### src/rtl/shift_pkg.sv
// Shared definitions for the shift_pipe shift/rotate unit: operation encoding
// and the width of the mode field carried down the pipeline.
package shift_pkg;

  localparam int MODE_W = 3;

  typedef enum logic [MODE_W-1:0] {
    MODE_SLL = 3'b000,
    MODE_SRL = 3'b001,
    MODE_SRA = 3'b010,
    MODE_ROL = 3'b011,
    MODE_ROR = 3'b100
  } mode_e;

endpackage

### src/rtl/shift_stage.sv
// One pipeline stage of shift_pipe: conditionally shifts/rotates by DIST using
// the lowest remaining shamt bit, then registers the record under enable.
module shift_stage
  import shift_pkg::*;
#(
  parameter int  WIDTH   = 16,
  parameter int  DIST    = 1,
  parameter type stage_t = logic
) (
  input  logic   clk,
  input  logic   rst_n,
  input  logic   en,
  input  stage_t d,
  output stage_t q
);

  stage_t nxt;

  // Consumed shamt bit is dropped so the next stage always looks at bit 0;
  // carry is overwritten only when this stage actually moves bits out.
  always_comb begin
    nxt       = d;
    nxt.shamt = d.shamt >> 1;
    if (d.shamt[0]) begin
      case (d.mode)
        MODE_SLL: begin
          nxt.data  = d.data << DIST;
          nxt.carry = d.data[WIDTH-DIST];
        end
        MODE_SRL: begin
          nxt.data  = d.data >> DIST;
          nxt.carry = d.data[DIST-1];
        end
        MODE_SRA: begin
          nxt.data  = $unsigned($signed(d.data) >>> DIST);
          nxt.carry = d.data[DIST-1];
        end
        MODE_ROL: begin
          nxt.data  = {d.data[WIDTH-DIST-1:0], d.data[WIDTH-1:WIDTH-DIST]};
          nxt.carry = d.data[WIDTH-DIST];
        end
        MODE_ROR: begin
          nxt.data  = {d.data[DIST-1:0], d.data[WIDTH-1:DIST]};
          nxt.carry = d.data[DIST-1];
        end
        default: ;
      endcase
    end
  end

  always_ff @(posedge clk or negedge rst_n) begin
    if (!rst_n) begin
      q <= '0;
    end else if (en) begin
      q <= nxt;
    end
  end

endmodule

### src/rtl/shift_pipe.sv
// Pipelined shift/rotate unit with tag side-band and valid/ready handshake;
// stage k shifts by 2^k and the whole pipe stalls when the output is blocked.
module shift_pipe
  import shift_pkg::*;
#(
  parameter int  WIDTH = 16,
  parameter int  TAG_W = 4,
  localparam int SW    = $clog2(WIDTH)
) (
  input  logic              clk,
  input  logic              rst_n,
  input  logic              in_valid,
  output logic              in_ready,
  input  logic [WIDTH-1:0]  in_data,
  input  logic [SW-1:0]     in_shamt,
  input  logic [MODE_W-1:0] in_mode,
  input  logic [TAG_W-1:0]  in_tag,
  output logic              out_valid,
  input  logic              out_ready,
  output logic [WIDTH-1:0]  out_data,
  output logic              out_carry,
  output logic              out_zero,
  output logic [TAG_W-1:0]  out_tag
);

  typedef struct packed {
    logic [WIDTH-1:0]  data;
    logic [SW-1:0]     shamt;
    logic [MODE_W-1:0] mode;
    logic [TAG_W-1:0]  tag;
    logic              carry;
    logic              valid;
  } stage_t;

  stage_t pipe [0:SW];
  logic   stall;

  assign stall     = out_valid && !out_ready;
  assign in_ready  = !stall;

  assign pipe[0] = '{data:  in_data,
                     shamt: in_shamt,
                     mode:  in_mode,
                     tag:   in_tag,
                     carry: 1'b0,
                     valid: in_valid};

  for (genvar k = 0; k < SW; k++) begin : g_stage
    shift_stage #(
      .WIDTH   (WIDTH),
      .DIST    (1 << k),
      .stage_t (stage_t)
    ) u_stage (
      .clk   (clk),
      .rst_n (rst_n),
      .en    (!stall),
      .d     (pipe[k]),
      .q     (pipe[k+1])
    );
  end

  // Zero flag is gated by valid so it reads 0 while the pipe is empty or in reset.
  assign out_valid = pipe[SW].valid;
  assign out_data  = pipe[SW].data;
  assign out_carry = pipe[SW].carry;
  assign out_tag   = pipe[SW].tag;
  assign out_zero  = pipe[SW].valid && (pipe[SW].data == '0);

endmodule

### config.mk
export PLATFORM = ihp-sg13g2
export DESIGN_NAME = shift_pipe
export DESIGN_NICKNAME = d
export VERILOG_FILES = /design/src/rtl/shift_pkg.sv /design/src/rtl/shift_stage.sv /design/src/rtl/shift_pipe.sv
export SDC_FILE = /design/constraint.sdc
export NUM_CORES = 1
export LEC_CHECK = 0
export ABC_AREA = 0
export ABC_CLOCK_PERIOD_IN_PS = 2890
export BUFFER_PORTS_ARGS = -buffer_cell sg13g2_buf_2
export CAP_MARGIN = 20
export CORE_UTILIZATION = 55
export DETAILED_ROUTE_END_ITERATION = 7
export PLACE_DENSITY = 0.76
export SLEW_MARGIN = 20
export SYNTH_ARGS = -nofsm -noshare
export SYNTH_HDL_FRONTEND = slang
export SYNTH_SLANG_ARGS = --single-unit
### constraint.sdc
create_clock -name clk -period 2.89 [get_ports clk]
set_clock_uncertainty 0.1 [all_clocks]
set_input_delay 0.4335 -clock clk [delete_from_list [all_inputs] [get_ports clk]]
set_output_delay 0.4335 -clock clk [all_outputs]
set_load 0.01 [all_outputs]
==> results.toml, run 1 <==
[yosys]
synthFlopType = "dfrbpq_1"
synthCells = 634
yosysUniqueCellTypes = 30
ys_ff_latch = 103
syn_area_per_cell_sq_um = 17.4
netlist_area_sq_um = 11000
synth_seq_area_share = 0.459
ys_warn_count = 1
postSynthNetCount = 665

[clock_tree]
cts_root_buf = "buf_8"
post_cts_resized = 0
clk_latency_ns = 0.30
cts_setup_buffers = 0
clk_pin_slew_ns = 0.03
clk_path_buf_depth = 2
numCtsBuffers = 17
tritoncts = "built"
hold_buffers = 0
clock_sinks = 103
ctsHtreeMaxLevel = 4

[global_route]
grt_pass1_wl_microns = 32100
antenna_found_initial = 0
grt_pass1_vias = 5139
grt.total_usage = 0.0864
overflow = 0
grt_max_degree = 17

[sta]
fin_crit_ns = 1.80
min_period_over_period = 0.622
hold_viol_final = 0
fmax_ghz = 0.556
worstMarginPinSlew_ns = 0.450
drv_slew = 0
rsz0062_at_grt = "false"
setup_tns_ns = 0
fin_ws_ns = 1.09
fanout_violations = 1
slew_headroom = 0.821
finalSetupViolCount = 0

[drt]
wl_per_cell_microns = 26.3
metal2_length_microns = 10100
routed_via_density = 7.23
drc_errors = 0
vias = 5261
wl_metal4_microns = 1210
antenna_left = 0
wl_microns = 19200
wl_metal3_microns = 7830
drtIter0Drc = 373
dr.pass1.iters = 5

[worst_setup_path]
startpoint_type = "flip-flop"
cp_max_fo = 8
crit_chain = "nor2b_2 > inv_1 > buf_1 > buf_1 > buf_2"
reg2reg_from = "g_stage[3].u_stage.q[0]"
slowest_stage = "nor2b_2"
criticalPathCategory = "reg -> out"
max_stage_delay_ns = 0.20
crit_required_ns = 2.36
critPathCaptureType = "output pin"
arrival_ns = 1.26
crit_top_cell = "buf_1"
cp-startpoint = "g_stage[3].u_stage.q[0]"

[floorplanning]
tapCellCount = 0
start_util = 0.558
dieArea_sq_um = 31100
placementRows = 37
die_width_microns = 176
fp.dieH_microns = 176
ios = 55
core_sq_um = 19700

[cells_and_area]
largestRegisters = "g_stage.u_stage.q x103"
largest_reg_flops = 103
n_antenna_cell = 0
final_cell_mix = "103 x dfrbpq_1, 87 x a221oi_1, 83 x buf_1, 82 x mux2_1"
fin_nets = 752
drive_gt1_frac = 0.120
mostFrequentLayoutCell = "dfrbpq_1"
regMostFlops = "g_stage.u_stage.q"
syn2layout_area_growth_pct = 11.4

[run_status]
status = "complete, but fails checks"
violations = "max-fanout violations"

[min_path]
worstHoldStart = "g_stage[2].u_stage.q[0]"
hp-class = "reg -> reg"

[run]
cap_violations = 0

[place]
gp_congestion = 0.512
dp_hpwl_microns = 15100
io_buffers = 54
dp_slack_ns = 0.890

[power_and_ir_drop]
leakage_nw = 553
vdd_drop_max_v = 0.00970
power.density_nw_per_um2 = 520
-- critical path: cells and delay by family (launching register included) --
kind | cells | cell delay (ns)
AND/OR/NAND/NOR | 1 | 0.20
buffers and inverters | 4 | 0.58
flip-flops | 1 | 0.19
-- metal layers --
layer,GRT usage,vias up,share of wire
Metal2,0.233,2376,0.53
Metal1,-,2628,-
Metal5,0,-,0.00052
Metal4,0.00233,4,0.063
Metal3,0.123,253,0.41
-- Yosys cell counts, types with 5 or more instances --
cell type / n / share of area
nor2_1: 12 / 0.0079
nor2b_1: 6 / 0.0049
buf_1: 35 / 0.023
a22oi_1: 40 / 0.039
mux2_1: 82 / 0.14
and2_1: 24 / 0.020
nand2b_1: 5 / 0.0041
dfrbpq_1: 103 / 0.46
nor3_1: 38 / 0.031
a221oi_1: 87 / 0.11
buf_2: 27 / 0.022
nand2_1: 54 / 0.036
nand2_2: 10 / 0.0099
and3_1: 6 / 0.0069
inv_1: 39 / 0.019
o21ai_1: 38 / 0.031
-- stage by stage --
step           cells  hold slack, ns  instance area (sq um)  total power, mW  utilization
6_report         728           0.184                  12300             6.37        0.621
5_1_grt          728           0.193                  12300             6.74        0.621
4_1_cts          728           0.195                  12300             6.38        0.621
3_5_place_dp     702           0.180                  11500             5.13        0.581
3_3_place_gp     702           0.176                  11500             5.05        0.581
2_1_floorplan    634           0.163                  11000             4.60            -
-- where the power goes --
| part | internal, mW | total (mW) | switching [mW] |
|---|---|---|---|
| combinational | 0.960 | 1.93 | 0.972 |
| sequential | 2.78 | 3.20 | 0.419 |
| clock | 0.837 | 1.24 | 0.402 |
-- cell type report --
cell class / count / area [sq um]
inverters: 41 / 238
flip-flops and latches: 103 / 5050
repair buffers: 137 / 1090
clock buffers: 17 / 749
fillers: 965 / 7480
multi-input cells: 421 / 5090
clock inverters: 9 / 49.0
-- cell families (layout without fill, tap and decap cells) --
group / Yosys count / count (layout) / synth area share
compound gates: 170 / 170 / 0.190
mux: 82 / 82 / 0.135
buf+inv: 110 / 204 / 0.0795
simple gates: 165 / 165 / 0.131
flops: 103 / 103 / 0.459
xor+xnor: 4 / 4 / 0.00528
-- worst paths after layout --
kind / endpoint / cells after the start / slack (ns)
max reg2reg: g_stage[0].u_stage.q[22] / 8 / 1.16
min reg2reg: g_stage[3].u_stage.q[0] / 1 / 0.18
min in group asynchronous: g_stage[0].u_stage.q[4] / 1 / 0.27
max: in_ready / 5 / 1.09
max in group asynchronous: g_stage[1].u_stage.q[24] / 4 / 1.71
min: g_stage[3].u_stage.q[0] / 1 / 0.18
Note: power is estimated with default switching activity, not from simulation.
==> run 2, diff against run 1 <==
--- a/config.mk
+++ b/config.mk
@@ -6,12 +6,12 @@
 export NUM_CORES = 1
 export LEC_CHECK = 0
 export ABC_AREA = 0
-export ABC_CLOCK_PERIOD_IN_PS = 2890
+export ABC_CLOCK_PERIOD_IN_PS = 1650
 export BUFFER_PORTS_ARGS = -buffer_cell sg13g2_buf_2
 export CAP_MARGIN = 20
-export CORE_UTILIZATION = 55
+export CORE_UTILIZATION = 54
 export DETAILED_ROUTE_END_ITERATION = 7
-export PLACE_DENSITY = 0.76
+export PLACE_DENSITY = 0.78
 export SLEW_MARGIN = 20
 export SYNTH_ARGS = -nofsm -noshare
 export SYNTH_HDL_FRONTEND = slang
==> constraint.sdc (replaced) <==
create_clock -name clk -period 1.65 [get_ports clk]
set_clock_uncertainty 0.1 [all_clocks]
set_input_delay 0.2475 -clock clk [delete_from_list [all_inputs] [get_ports clk]]
set_output_delay 0.2475 -clock clk [all_outputs]
set_load 0.01 [all_outputs]
==> run 2 against run 1 <==
The run still ends with max-fanout violations unresolved; register-to-register slack got worse by 0.92 ns; non-clock buffer count rose by 21; combinational power rose by 81%; largest cell class unchanged; largest power group unchanged.
==> results.toml, run 2 (synthesized netlist as in run 1, its figures left out) <==
[run_status]
status = "complete, but fails checks"
violations = "max-fanout violations"

[drt]
drc_errors = 0
antenna_left = 0
vias = 5451
drtIter0Drc = 442
dr.pass1.iters = 4
wl_microns = 19900
wl_per_cell_microns = 26.6
routed_via_density = 7.28

[worst_setup_path]
arrival_ns = 1.13
path_depth = 6
path_delay_family = "buffers and inverters"
crit_required_ns = 1.30
crit_top_cell = "buf_1"
reg2reg_from = "g_stage[1].u_stage.q[7]"
cp_max_fo = 8
critPathCaptureType = "output pin"
slowest_stage = "buf_1"
ff2ff_path_depth = 7
crit_chain = "nor2b_2 > buf_8 > inv_4 > buf_1 > buf_1 > buf_2"
startpoint_type = "flip-flop"
criticalPathCategory = "reg -> out"
r2r-end = "g_stage[2].u_stage.q[15]"
crit_buf_inv = 5
max_stage_delay_ns = 0.19
r2r_slack_ns = 0.24

[cells_and_area]
fin_area_sq_um = 12500
syn2layout_area_growth_pct = 13.2
final_cell_mix = "103 x dfrbpq_1, 95 x buf_1, 87 x a221oi_1, 82 x mux2_1, 61 x buf_2"
n_antenna_cell = 0
drive_gt1_frac = 0.130
final_cells = 749
largestRegisters = "g_stage.u_stage.q x103"
fin_nets = 773
mostFrequentLayoutCell = "dfrbpq_1"
utilization = 0.627
regMostFlops = "g_stage.u_stage.q"
largest_reg_flops = 103

[min_path]
worstHoldStart = "in_tag[2]"
hold_end = "g_stage[0].u_stage.q[4]"
whs_path_depth = 2
hp-class = "in -> reg"

[place]
placed_area_sq_um = 11600
dp_hpwl_microns = 15700
dp_slack_ns = 0.217
gp_congestion = 0.516
dpl.cell_count = 720
io_buffers = 54

[global_route]
grt_max_degree = 17
grt.total_usage = 0.0877
grt_pass1_vias = 5205
overflow = 0
grt_pass1_wl_microns = 33000
antenna_found_initial = 0

[floorplanning]
placementRows = 37
ios = 55
dieArea_sq_um = 31600
die_width_microns = 178
tapCellCount = 0
core_sq_um = 19900
start_util = 0.554
fp.dieH_microns = 178

[sta]
fmax_ghz = 0.677
finalSetupViolCount = 0
rsz0062_at_grt = "false"
fin_ws_ns = 0.173
hold_slack_ns = 0.0419
slew_headroom = 0.827
setup_tns_ns = 0
fin_crit_ns = 1.48
worstMarginPinSlew_ns = 0.433
hold_viol_final = 0
min_period_over_period = 0.895
fanout_violations = 1
drv_slew = 0

[power_and_ir_drop]
vdd_drop_max_v = 0.0227
leakage_nw = 541
power.total_mw = 11.3
power.density_nw_per_um2 = 906

[clock_tree]
tritoncts = "built"
clk_pin_slew_ns = 0.03
clk_latency_ns = 0.29
ctsHtreeMaxLevel = 4
clk_path_buf_depth = 2
cts_root_buf = "buf_8"
numCtsBuffers = 17
clock_sinks = 103

[run]
cap_violations = 0
-- run 2: changes by cell type in the layout (fill, tap and decap cells not counted), sizes merged --
cell,change
buf,+21
-- run 2: final cells by class --
class / instances / area, sq um
Inverter: 41 / 243
Timing Repair Buffer: 158 / 1290
Multi-Input combinational cell: 421 / 5090
Clock buffer: 17 / 749
Sequential cell: 103 / 5050
Fill cell: 1006 / 7410
Clock inverter: 9 / 49.0
-- run 2: worst max-delay path by stage --
stage                                  startpoint                        to  slack [ns]
after floorplan                        in_mode[0]  g_stage[0].u_stage.q[20]        0.42
after global placement                 in_mode[0]  g_stage[0].u_stage.q[21]        0.27
after detailed placement                out_ready  g_stage[0].u_stage.q[20]        0.22
after CTS                 g_stage[3].u_stage.q[0]                  in_ready        0.02
after global routing      g_stage[3].u_stage.q[0]                  in_ready        0.07
final                     g_stage[3].u_stage.q[0]                  in_ready        0.17
-- run 2: what timing repair did --
action	CTS	global route
setup buffers	0	3
gates cloned	0	0
setup endpoints to repair	1	1
gates resized for setup	1	1
hold buffers	0	0
-- run 2: routing by layer --
metal	wire (microns)	track usage	vias up
Metal2	10200	0.234	2460
Metal4	1600	0.00802	6
Metal5	8	0	-
Metal3	8080	0.123	310
Metal1	-	-	2675
-- run 2: report_power, final --
group	internal [mW]	switching, mW
Combinational	1.75	1.75
Sequential	4.87	0.761
Clock	1.47	0.694
==> run 3, diff against run 2 <==
--- a/config.mk
+++ b/config.mk
@@ -7,7 +7,7 @@
 export LEC_CHECK = 0
 export ABC_AREA = 0
 export ABC_CLOCK_PERIOD_IN_PS = 1650
-export BUFFER_PORTS_ARGS = -buffer_cell sg13g2_buf_2
+export BUFFER_PORTS_ARGS = -buffer_cell sg13g2_buf_4
 export CAP_MARGIN = 20
 export CORE_UTILIZATION = 54
 export DETAILED_ROUTE_END_ITERATION = 7
==> run 3 against run 2 <==
Largest power group unchanged; non-clock buffer count down 4; sequential cell count unchanged; cell count down 0.53%; final area up 2.0%; the flow still finishes with violations (max-fanout violations); sequential power about the same.
==> results.toml, run 3 (synthesized netlist as in run 1, its figures left out) <==
[run_status]
status = "complete, but fails checks"
violations = "max-fanout violations"

[place]
gp_congestion = 0.524
dp_hpwl_microns = 15900
io_buffers = 54
dpl.cell_count = 719
placed_area_sq_um = 11900

[cells_and_area]
drive_gt1_frac = 0.133
regMostFlops = "g_stage.u_stage.q"
fin_area_sq_um = 12700
mostFrequentLayoutCell = "dfrbpq_1"
multi_input_area_sq_um = 5090
final_cells = 745
fillCellCount = 954
syn2layout_area_growth_pct = 15.5
utilization = 0.640
final_cell_mix = "103 x dfrbpq_1, 88 x buf_1, 87 x a221oi_1, 82 x mux2_1"
largestRegisters = "g_stage.u_stage.q x103"
largest_reg_flops = 103
regArea_sq_um = 5050
fin_nets = 769
n_antenna_cell = 0

[drt]
drc_errors = 0
antenna_left = 0
wl_per_cell_microns = 26.8
drtIter0Drc = 405
wl_microns = 20000
vias = 5379
dr.pass1.iters = 5
routed_via_density = 7.22

[clock_tree]
clk_latency_ns = 0.29
tritoncts = "built"
ctsHtreeMaxLevel = 4
numCtsBuffers = 17
post_cts_resized = 0
hold_buffers = 0
clk_path_buf_depth = 2
cts_root_buf = "buf_8"
cts_setup_buffers = 0
clock_sinks = 103
clk_pin_slew_ns = 0.03

[global_route]
overflow = 0
grt_pass1_wl_microns = 33300
grt.total_usage = 0.0894
antenna_found_initial = 0
grt_pass1_vias = 5286
grt_max_degree = 17

[sta]
hold_viol_final = 0
fanout_violations = 1
rsz0062_at_grt = "false"
fmax_ghz = 0.670
slew_headroom = 0.823
min_period_over_period = 0.904
worstMarginPinSlew_ns = 0.444
setup_tns_ns = 0
fin_crit_ns = 1.49
finalSetupViolCount = 0
drv_slew = 0

[floorplanning]
start_util = 0.554
tapCellCount = 0
fp.dieH_microns = 178
ios = 55
core_sq_um = 19900
dieArea_sq_um = 31600
die_width_microns = 178
placementRows = 37

[worst_setup_path]
critPathCaptureType = "output pin"
cp_max_fo = 3
crit_top_cell = "nor4_1"
max_stage_delay_ns = 0.21
arrival_ns = 1.14
criticalPathCategory = "reg -> out"
crit_chain = "nor4_1 > nand4_1 > nor4_1 > buf_4"
slowest_stage = "nor4_1"
crit_required_ns = 1.30
startpoint_type = "flip-flop"

[power_and_ir_drop]
power.total_mw = 11.4
leakage_nw = 539
power.density_nw_per_um2 = 894
vdd_drop_max_v = 0.0138

[run]
cap_violations = 0

[min_path]
hp-class = "in -> reg"
==> run 3: area by class of cell <==
type                            instances  area share
Clock buffer                           17      0.0589
Clock inverter                          9     0.00385
Inverter                               41      0.0187
Multi-Input combinational cell        421       0.400
Sequential cell                       103       0.397
Timing Repair Buffer                  154       0.122
==> run 3: worst max-delay path, delay by kind of cell (launching register included) <==
family,cells,cell delay (ns)
buffers and inverters,1,0.14
DFF,1,0.19
and+or+nand+nor,3,0.51
==> run 3: routing by layer <==
| metal | global-route usage | routed length, microns | vias to the layer above |
|---|---|---|---|
| Metal1 | - | - | 2667 |
| Metal2 | 0.240 | 10400 | 2425 |
| Metal3 | 0.123 | 7960 | 287 |
| Metal4 | 0.00902 | 1650 | 0 |
| Metal5 | 0 | 0 | - |
==> run 3: final timing paths <==
kind / to / startpoint / slack (ns) / cells after the start
worst max-delay path: out_zero / g_stage[3].u_stage.q[17] / 0.16 / 4
worst min-delay path: g_stage[0].u_stage.q[11] / in_shamt[3] / 0.04 / 2
worst max register to register: g_stage[1].u_stage.q[24] / g_stage[0].u_stage.q[6] / 0.27 / 5
worst min register to register: g_stage[3].u_stage.q[0] / g_stage[2].u_stage.q[0] / 0.18 / 1
max in group asynchronous: g_stage[3].u_stage.q[15] / rst_n / 0.92 / 3
min in group asynchronous: g_stage[1].u_stage.q[9] / rst_n / 0.05 / 1
==> run 3: stage by stage <==
stage	worst slack, ns	hold WS (ns)
2_1_floorplan	0.425	0.163
3_3_place_gp	0.286	0.178
3_5_place_dp	0.232	0.180
4_1_cts	0.117	0.0290
5_1_grt	0.0377	0.0160
6_report	0.158	0.0447
==> run 3: power by group <==
part | internal [mW] | switching, mW
Combinational | 1.84 | 1.76
Sequential | 4.87 | 0.746
Clock | 1.47 | 0.690
